### config.mk
export PLATFORM = asap7
export DESIGN_NAME = gshare_predictor
export DESIGN_NICKNAME = d
export VERILOG_FILES = /design/src/rtl/bp_pkg.sv /design/src/rtl/bp_sat_ctr.sv /design/src/rtl/gshare_predictor.sv
export SDC_FILE = /design/constraint.sdc
export NUM_CORES = 1
export LEC_CHECK = 0
export ABC_AREA = 1
export BUFFER_PORTS_ARGS = -buffer_cell BUFx2_ASAP7_75t_R
export CORE_UTILIZATION = 33
export CORNER = TC
export DETAILED_ROUTE_END_ITERATION = 10
export RECOVER_POWER = 25
export SKIP_LAST_GASP = 1
export SLEW_MARGIN = 20
export SYNTH_ARGS = -nofsm -noshare
export SYNTH_HDL_FRONTEND = slang
export SYNTH_SLANG_ARGS = --single-unit
### constraint.sdc
# times in ps, capacitances in fF
create_clock -name clk -period 625 [get_ports clk]
set_clock_uncertainty 15 [all_clocks]
set_input_delay 62.5 -clock clk [delete_from_list [all_inputs] [get_ports clk]]
set_output_delay 62.5 -clock clk [all_outputs]
set_load 5 [all_outputs]
### src/rtl/bp_pkg.sv
// Shared types and helpers for the branch predictor: table index modes,
// counter reset value and the lookup/update index hash.
// Pure definitions, no state.
package bp_pkg;

    typedef enum logic {
        BP_CONCAT = 1'b0,
        BP_GSHARE = 1'b1
    } bp_mode_e;

    // Weakly not-taken: MSB clear, every lower bit set.
    function automatic int bp_ctr_init(input int ctr_w);
        return (1 << (ctr_w - 1)) - 1;
    endfunction

    // Lookup and update must hash identically so both reach the same entry.
    function automatic logic [31:0] bp_hash(
        input bp_mode_e    mode,
        input int          idx_w,
        input logic [31:0] idx,
        input logic [31:0] hist
    );
        if (mode == BP_CONCAT)
            return (hist << idx_w) | idx;
        return idx ^ hist;
    endfunction

endpackage

### src/rtl/bp_sat_ctr.sv
// Saturating up/down counter next-state logic for one predictor entry.
// Latency: combinational.
// Backpressure: none.
module bp_sat_ctr #(
    parameter int CTR_W = 2
) (
    input  logic [CTR_W-1:0] ctr_q,
    input  logic             taken,
    output logic [CTR_W-1:0] ctr_d
);

    always_comb begin
        ctr_d = ctr_q;
        if (taken) begin
            if (ctr_q != '1)
                ctr_d = ctr_q + CTR_W'(1);
        end else begin
            if (ctr_q != '0)
                ctr_d = ctr_q - CTR_W'(1);
        end
    end

endmodule

### src/rtl/gshare_predictor.sv
// Global-history branch predictor with saturating counters and update stats.
// Latency: 1 cycle from accepted request to pred_out_valid; updates land next edge.
// Backpressure: pred_ready drops combinationally in any cycle carrying a mispredict.
module gshare_predictor
    import bp_pkg::*;
#(
    parameter int       IDX_W  = 4,
    parameter int       HIST_W = 3,
    parameter int       CTR_W  = 2,
    parameter bp_mode_e MODE   = BP_GSHARE,
    parameter int       STAT_W = 16
) (
    input  logic              clk,
    input  logic              reset,
    input  logic              pred_valid,
    output logic              pred_ready,
    input  logic [IDX_W-1:0]  pred_index,
    output logic              pred_out_valid,
    output logic              prediction,
    output logic [HIST_W-1:0] pred_hist,
    input  logic              upd_valid,
    input  logic [IDX_W-1:0]  upd_index,
    input  logic [HIST_W-1:0] upd_hist,
    input  logic              upd_taken,
    input  logic              upd_pred,
    output logic              success,
    output logic [STAT_W-1:0] stat_total,
    output logic [STAT_W-1:0] stat_miss
);

    localparam int               TBL_W   = (MODE == BP_CONCAT) ? IDX_W + HIST_W : IDX_W;
    localparam int               TBL_N   = 1 << TBL_W;
    localparam logic [CTR_W-1:0] CTR_RST = CTR_W'(bp_ctr_init(CTR_W));

    typedef struct packed {
        logic              vld;
        logic              taken;
        logic [HIST_W-1:0] hist;
    } rsp_t;

    logic [CTR_W-1:0]  tbl_q [TBL_N];
    logic [HIST_W-1:0] ghr_q;
    rsp_t              rsp_q;
    logic              success_q;
    logic [STAT_W-1:0] stat_total_q;
    logic [STAT_W-1:0] stat_miss_q;

    logic [TBL_W-1:0]  lk_idx;
    logic [TBL_W-1:0]  upd_idx;
    logic              lk_taken;
    logic              lk_acc;
    logic              mispredict;
    logic [CTR_W-1:0]  ctr_nxt;
    logic [HIST_W-1:0] ghr_shift;
    logic [HIST_W-1:0] ghr_fix;

    assign mispredict = upd_valid & (upd_taken != upd_pred);
    assign pred_ready = ~mispredict;
    assign lk_acc     = pred_valid & pred_ready;

    assign lk_idx   = TBL_W'(bp_hash(MODE, IDX_W, 32'(pred_index), 32'(ghr_q)));
    // Resolved branches carry their own history snapshot; the live GHR has moved on.
    assign upd_idx  = TBL_W'(bp_hash(MODE, IDX_W, 32'(upd_index), 32'(upd_hist)));
    assign lk_taken = tbl_q[lk_idx][CTR_W-1];

    if (HIST_W > 1) begin : g_hist_multi
        assign ghr_shift = {ghr_q[HIST_W-2:0], lk_taken};
        assign ghr_fix   = {upd_hist[HIST_W-2:0], upd_taken};
    end else begin : g_hist_single
        assign ghr_shift = lk_taken;
        assign ghr_fix   = upd_taken;
    end

    bp_sat_ctr #(
        .CTR_W (CTR_W)
    ) u_sat_ctr (
        .ctr_q (tbl_q[upd_idx]),
        .taken (upd_taken),
        .ctr_d (ctr_nxt)
    );

    // Lookup reads tbl_q combinationally before this edge's write, giving read-before-write.
    always_ff @(posedge clk or negedge reset) begin
        if (!reset) begin
            for (int i = 0; i < TBL_N; i++)
                tbl_q[i] <= CTR_RST;
        end else if (upd_valid) begin
            tbl_q[upd_idx] <= ctr_nxt;
        end
    end

    always_ff @(posedge clk or negedge reset) begin
        if (!reset) begin
            ghr_q <= '0;
        end else if (mispredict) begin
            ghr_q <= ghr_fix;
        end else if (lk_acc) begin
            ghr_q <= ghr_shift;
        end
    end

    always_ff @(posedge clk or negedge reset) begin
        if (!reset) begin
            rsp_q     <= '0;
            success_q <= 1'b0;
        end else begin
            rsp_q.vld <= lk_acc;
            if (lk_acc) begin
                rsp_q.taken <= lk_taken;
                rsp_q.hist  <= ghr_q;
            end
            success_q <= upd_valid & ~mispredict;
        end
    end

    always_ff @(posedge clk or negedge reset) begin
        if (!reset) begin
            stat_total_q <= '0;
            stat_miss_q  <= '0;
        end else begin
            if (upd_valid && stat_total_q != '1)
                stat_total_q <= stat_total_q + STAT_W'(1);
            if (mispredict && stat_miss_q != '1)
                stat_miss_q <= stat_miss_q + STAT_W'(1);
        end
    end

    assign pred_out_valid = rsp_q.vld;
    assign prediction     = rsp_q.taken;
    assign pred_hist      = rsp_q.hist;
    assign success        = success_q;
    assign stat_total     = stat_total_q;
    assign stat_miss      = stat_miss_q;

endmodule

==> results_dict.tcl, run 1 <==
set metrics [dict create \
    seq_power_share_pct 38.5 \
    hold_viol_final 0 \
    insertion_delay_ps 66 \
    grt_pass1_wl_mm 2.11 \
    wire_per_inst_microns 1.76 \
    finalSetupTns_ps 0 \
    ys.flop_type "DFFASRHQNx1" \
    first_pass_iters 4 \
    dpl.hpwl_mm 1.00 \
    nNetsFinal 642 \
    fillerInstances 959 \
    io_buffers 55 \
    clk_pin_slew_ps 25 \
    overflow 0 \
    gr-usage-all-layers_pct 6.26 \
    vdd_ir_drop_max_v 0.00148 \
    start_util_pct 33.5 \
    synth.top_cell.area_share_pct 41.6 \
    synth_seq_cells 73 \
    critPathLaunchType "flip-flop" \
    rsz0062_at_grt "false" \
    htreeDepth 3 \
    clock_sinks 73 \
    dpl.cell_count 718 \
    crit_type "reg2reg" \
    core_sq_um 199 \
    p_comb_share_pct 44.4 \
    synthesis.area_sq_um 66.6 \
    worst_slew_pin_slew_ps 289 \
    multi_input_area_sq_um 33.5 \
    maxSlewViolCount 0 \
    finalWirelength_mm 1.29 \
    synth_warnings 1 \
    power.internal_w 0.000323 \
    p_per_area_nw_per_um2 7220 \
    seqCellArea_sq_um 27.7 \
    tritoncts.num_buffers 9 \
    ys_top_cells_by_area "DFFASRHQNx1 (42%), AOI21x1 (12%), NOR2x1 (8.3%)" \
    cts.repair.resized 0 \
    io_pins 56 \
    vias 4449 \
    via_per_inst 6.06 \
    min_path_type "in2async" \
    syn_inst 496 \
    cp_data_arrival_time_ps 416 \
    swShare_pct 42.2 \
    synth_top_area_cell "DFFASRHQNx1" \
    ys_types 35 \
    slew_headroom_pct 9.65 \
    synth-async-reset-ratio_pct 100 \
    diodes 0 \
    grt_max_degree 59 \
    syn2layout_area_growth_pct 16.4 \
    die_area_sq_um 263 \
    clockPowerShare_pct 17.1 \
    die_x_microns 16.2 \
    tritoncts "done" \
    final.min_clock_period_ps 383 \
    postSynthAreaPerCell_sq_um 0.134 \
    hold_buffers 0 \
    cp-end-kind "flip-flop" \
    outcome "completed" \
    drc 0 \
    fin_crit_sh_pct 61.3 \
    instances_no_fill 734 \
    cts-root-buf "BUFx4" \
    power_w 0.000559 \
    setup_viol 0 \
    rows 52 \
    power.leakage_nw 50.2 \
    die_h_microns 16.2 \
    clock_path_buffers 2 \
    drive_gt1_share_pct 21.4 \
    routabilityCongestion 0.565 \
    p_sw_w 0.000236 \
    fin_hold_ws_ps 1.69 \
    fmax_ghz 2.61 \
    ant_nets 0 \
    drv_cap 0 \
    crit_fanout 8 \
    yosysSeqAreaShare_pct 41.6 \
    dr.first_iter.drc_count 94 \
    postCtsSetupBuffers 0 \
    cp.required_ps 658 \
    grt_pass1_vias 4378 \
]
-- metal layers --
metal	track usage [%]	vias to the layer above	wire length (microns)
M1	-	1753	-
M5	1.43	0	38
M4	2.63	43	99
M7	0	-	0
M6	0	0	0
M2	13.4	2465	486
M3	13.0	188	667
-- through the flow --
step | cell area (sq um) | setup slack (ps) | utilization, %
floorplan | 69.7 | 257 | -
global placement | 75.8 | 213 | 38.2
detailed placement | 75.8 | 204 | 38.2
CTS | 77.5 | 241 | 39.0
global route | 77.5 | 227 | 39.0
finish | 77.5 | 242 | 39.0
-- state kept, by name, indices dropped and copies added (netlist names) --
register and cells:
stat_miss 16, ghr_q 3, pred_hist 3, pred_out_valid 1
success 1, stat_total 16, tbl_q 32, prediction 1
-- Yosys cell counts (2+ instances only) --
master / number
OR3x1: 4
OAI21x1: 28
NAND2x2: 3
AOI21x1: 68
OA21x2: 8
AOI22x1: 2
NAND2x1: 38
XNOR2x2: 4
INVx1: 90
BUFx2: 3
DFFASRHQNx1: 73
OR4x1: 2
XOR2x2: 24
BUFx3: 2
AND3x1: 24
AO21x1: 25
NOR2x1: 63
AND2x2: 14
INVx2: 3
BUFx6f: 3
-- final timing paths --
path                       slack [ps]                          to  depth (start not counted)                       start
max reg2reg                       242    stat_miss[8]$_DFFE_PN0P_                          8    stat_miss[1]$_DFFE_PN0P_
max                               242    stat_miss[8]$_DFFE_PN0P_                          8    stat_miss[1]$_DFFE_PN0P_
max in group asynchronous         403       tbl_q[16]$_DFFE_PN1P_                          2                       reset
min in group clk                    7        ghr_q[0]$_DFFE_PN0P_                          3                   upd_taken
min                                 2       tbl_q[20]$_DFFE_PN1P_                          1                       reset
min reg2reg                        40  stat_total[15]$_DFFE_PN0P_                          1  stat_total[15]$_DFFE_PN0P_
-- critical path: stages, from the launching register on --
cell and delay (ps):
DFFASRHQNx1 75, NOR2x1 28, AND2x2 32, AND4x2 45
NAND2x1 15, OAI21x1 36, INVx1 43, AND2x2 39
XOR2x2 35
-- cell type report --
cell class,count,share of cell area [%]
well taps,104,3.91
multi-input cells,317,43.2
clock buffers,13,1.90
tie cells,73,4.12
repair buffers,56,5.27
inverters,95,5.51
flip-flops and latches,73,35.7
clock inverters,3,0.339
-- kinds of logic after synthesis --
family | synth area share, %
and+or+nand+nor | 20.7
AOI/OAI and AO/OA | 22.9
buffers and inverters | 8.02
DFF | 41.6
xor gates and xnor gates | 6.75
other | 0.0657
-- power groups by stage --
stage                     clock network [W]  registers [W]  logic, W
after global routing               0.000102       0.000218  0.000263
after CTS                         0.0000974       0.000215  0.000250
final                             0.0000954       0.000215  0.000248
after detailed placement                  0       0.000219  0.000249
after global placement                    0       0.000219  0.000245
after floorplan                           0       0.000213  0.000215
-- layout by cell type, fill, tap and decap left out, drive strengths merged --
master / count
AND2: 14
AND3: 24
AND4: 2
AO21: 25
AO221: 1
AO31: 1
AO32: 1
AOI21: 68
AOI22: 2
BUF: 69
DFFASRHQN: 73
INV: 98
NAND2: 41
NAND3: 1
NOR2: 63
NOR3: 1
OA21: 8
OA211: 1
OA22: 1
OAI21: 28
OR2: 1
OR3: 4
OR4: 2
TIEHI: 73
XNOR2: 4
XOR2: 24
Power figures use the tool's default switching activity.
==> run 2: changes to the inputs <==
ABC_AREA = 0   (was 1)
clock period = 360 ps   (was 625 ps; I/O delays follow)
==> run 2 against run 1 <==
Effect of this change:
- first-iteration DRC count down 21%
- final cell count down 7.8%
- wire length down 6.7%
- global-route usage up 0.054 points
- die area down 9.0%
- synthesized cell count down 17%
- cell area down 5.1%
- count of clock-buffer cells in the layout down 1
- total power up 82%
- sequential cell count unchanged
- largest cell class unchanged
==> results_dict.tcl, run 2 <==
set metrics [dict create \
    io_buffers 55 \
    post_dp_cell_area_sq_um 70.8 \
    vias 4197 \
    finalSetupTns_ps 0 \
    core_sq_um 177 \
    drive_gt1_share_pct 41.1 \
    synth_seq_cells 73 \
    clock_path_buffers 2 \
    grt_pass1_vias 3924 \
    fin_crit_sh_pct 94.6 \
    routabilityCongestion 0.545 \
    fmax_ghz 2.94 \
    tritoncts.num_buffers 9 \
    synthesis.area_sq_um 59.8 \
    first_pass_iters 4 \
    syn2layout_area_growth_pct 23.1 \
    dpl_worst_slack_ps 2.33 \
    cp_data_arrival_time_ps 373 \
    ys.flop_type "DFFASRHQNx1" \
    postCtsSetupBuffers 0 \
    rsz0062_at_grt "false" \
    nNetsFinal 591 \
    cp-end-kind "flip-flop" \
    synth.top_cell.area_share_pct 46.3 \
    stdcell_area_sq_um 73.5 \
    grt_max_degree 29 \
    final.min_clock_period_ps 341 \
    cp.required_ps 393 \
    largest_reg_flops 32 \
    fin_ws_ps 19.5 \
    critPathLaunchType "flip-flop" \
    syn_inst 413 \
    drv_cap 0 \
    worst_slew_pin_slew_ps 129 \
    clock_sinks 73 \
    cts.repair.resized 0 \
    dpl.hpwl_microns 919 \
    maxSlewViolCount 0 \
    insertion_delay_ps 65 \
    die_h_microns 15.5 \
    ys_top_cells_by_count "DFFASRHQNx1 (73), NAND2x1 (58), INVx1 (55), OA21x2 (41), AND2x2 (32)" \
    tritoncts "done" \
    io_pins 56 \
    r2r_slack_ps 19 \
    die_area_sq_um 239 \
    dr.first_iter.drc_count 74 \
    hold_viol_final 0 \
    power.leakage_nw 51.6 \
    wire_per_inst_microns 1.78 \
    synth-async-reset-ratio_pct 100 \
    htreeDepth 3 \
    top_register "tbl_q" \
    gr-usage-all-layers_pct 6.31 \
    min_path_type "in2reg" \
    start_util_pct 33.7 \
    hold_buffers 13 \
    ant_nets 0 \
    overflow 0 \
    via_per_inst 6.20 \
    crit_fanout 4 \
    vdd_ir_drop_max_v 0.00300 \
    ys_types 25 \
    rows 49 \
    yosysMostFrequentCell "DFFASRHQNx1" \
    diodes 0 \
    postSynthAreaPerCell_sq_um 0.145 \
    clk_pin_slew_ps 25 \
    drc 0 \
    ys_top_cells_by_area "DFFASRHQNx1 (46%), NAND2x1 (8.5%), XNOR2x2 (7.5%)" \
    synth_warnings 1 \
    yosysSeqAreaShare_pct 46.3 \
    crit_type "reg2reg" \
    slew_headroom_pct 59.6 \
    setup_viol 0 \
    grt_pass1_wl_mm 1.95 \
    p_per_area_nw_per_um2 13800 \
    die_x_microns 15.5 \
    outcome "completed" \
    synth_top_area_cell "DFFASRHQNx1" \
    fillerInstances 896 \
    finalWirelength_mm 1.21 \
    fin_util_pct 41.5 \
    final_cell_mix "DFFASRHQNx1 (73), TIEHIx1 (73), BUFx2 (70)" \
    cts-root-buf "BUFx4" \
]
run 2: cell types whose count changed after synthesis, sizes merged, moves of 7 or more:
cell   previous run  this run
AND2             14        32
AND3             24         6
AO21             25        18
AOI21            68         3
INV              95        55
NAND2            41        58
NOR2             63         7
OA21              8        41
OA211             1        16
OAI21            28        11
OR3               4        21
OR4               2        11
XNOR2             4        28
XOR2             24         7
run 2: worst max-delay path, stage by stage (launching register included):
cell and delay [ps]:
DFFASRHQNx1 74, OR4x1 33, OR4x1 24, OAI21x1 12, OR4x1 51, OR4x1 47
OR3x1 36, XNOR2x2 31
run 2: cells by family after synthesis:
| kind of cell | after synthesis | synth area share (%) |
|---|---|---|
| buffers and inverters | 66 | 5.73 |
| AO/OA/AOI/OAI | 95 | 17.1 |
| flip-flops | 73 | 46.3 |
| adder cells (fa/ha/maj) | 2 | 0.439 |
| AND/OR/NAND/NOR | 141 | 21.0 |
| XOR/XNOR | 35 | 9.39 |
| other | 1 | 0.0732 |
run 2: final cells by class:
type | count | area [sq um] | area share [%]
Clock inverter | 4 | 0.379 | 0.515
Inverter | 55 | 2.41 | 3.27
Sequential cell | 73 | 27.7 | 37.6
Tie cell | 73 | 3.19 | 4.34
Tap cell | 98 | 2.86 | 3.89
Clock buffer | 12 | 1.53 | 2.08
Multi-Input combinational cell | 273 | 28.6 | 38.9
Timing Repair Buffer | 89 | 6.88 | 9.36
run 2: path summary, 6_finish.rpt:
kind                                           from                         to  cells past startpoint
setup / recovery           stat_miss[0]$_DFFE_PN0P_  stat_miss[11]$_DFFE_PN0P_                      7
hold / removal                          upd_hist[0]       ghr_q[1]$_DFFE_PN0P_                      4
setup reg to reg           stat_miss[0]$_DFFE_PN0P_  stat_miss[11]$_DFFE_PN0P_                      7
hold reg to reg            pred_hist[0]$_DFFE_PN0P_   pred_hist[0]$_DFFE_PN0P_                      1
max in group asynchronous                     reset       tbl_q[8]$_DFFE_PN1P_                      5
min in group asynchronous                     reset       tbl_q[4]$_DFFE_PN1P_                      4
run 2: metal layers:
metal  GRT usage [%]  wire length, microns  part of all wire (%)
M2              14.0                   483                    40
M6                 0                     0                     0
M7                 0                     0                     0
M3              12.5                   593                    49
M4              1.50                    69                   5.7
M5              2.85                    59                   4.9
run 2: metrics by stage:
step | std cells | hold slack (ps) | power [W]
floorplan | 485 | -5.67 | 0.000762
global placement | 648 | 43.4 | 0.000840
detailed placement | 648 | 44.4 | 0.000844
CTS | 677 | 10.9 | 0.00102
global route | 677 | 10.6 | 0.00105
finish | 677 | 13.0 | 0.00102
run 2: power by group:
part	internal (W)	leakage, nW	total, W	switching, W
Clock	0.0000857	2.46	0.000178	0.0000925
Combinational	0.000229	36.1	0.000440	0.000212
Sequential	0.000331	13.1	0.000397	0.0000658
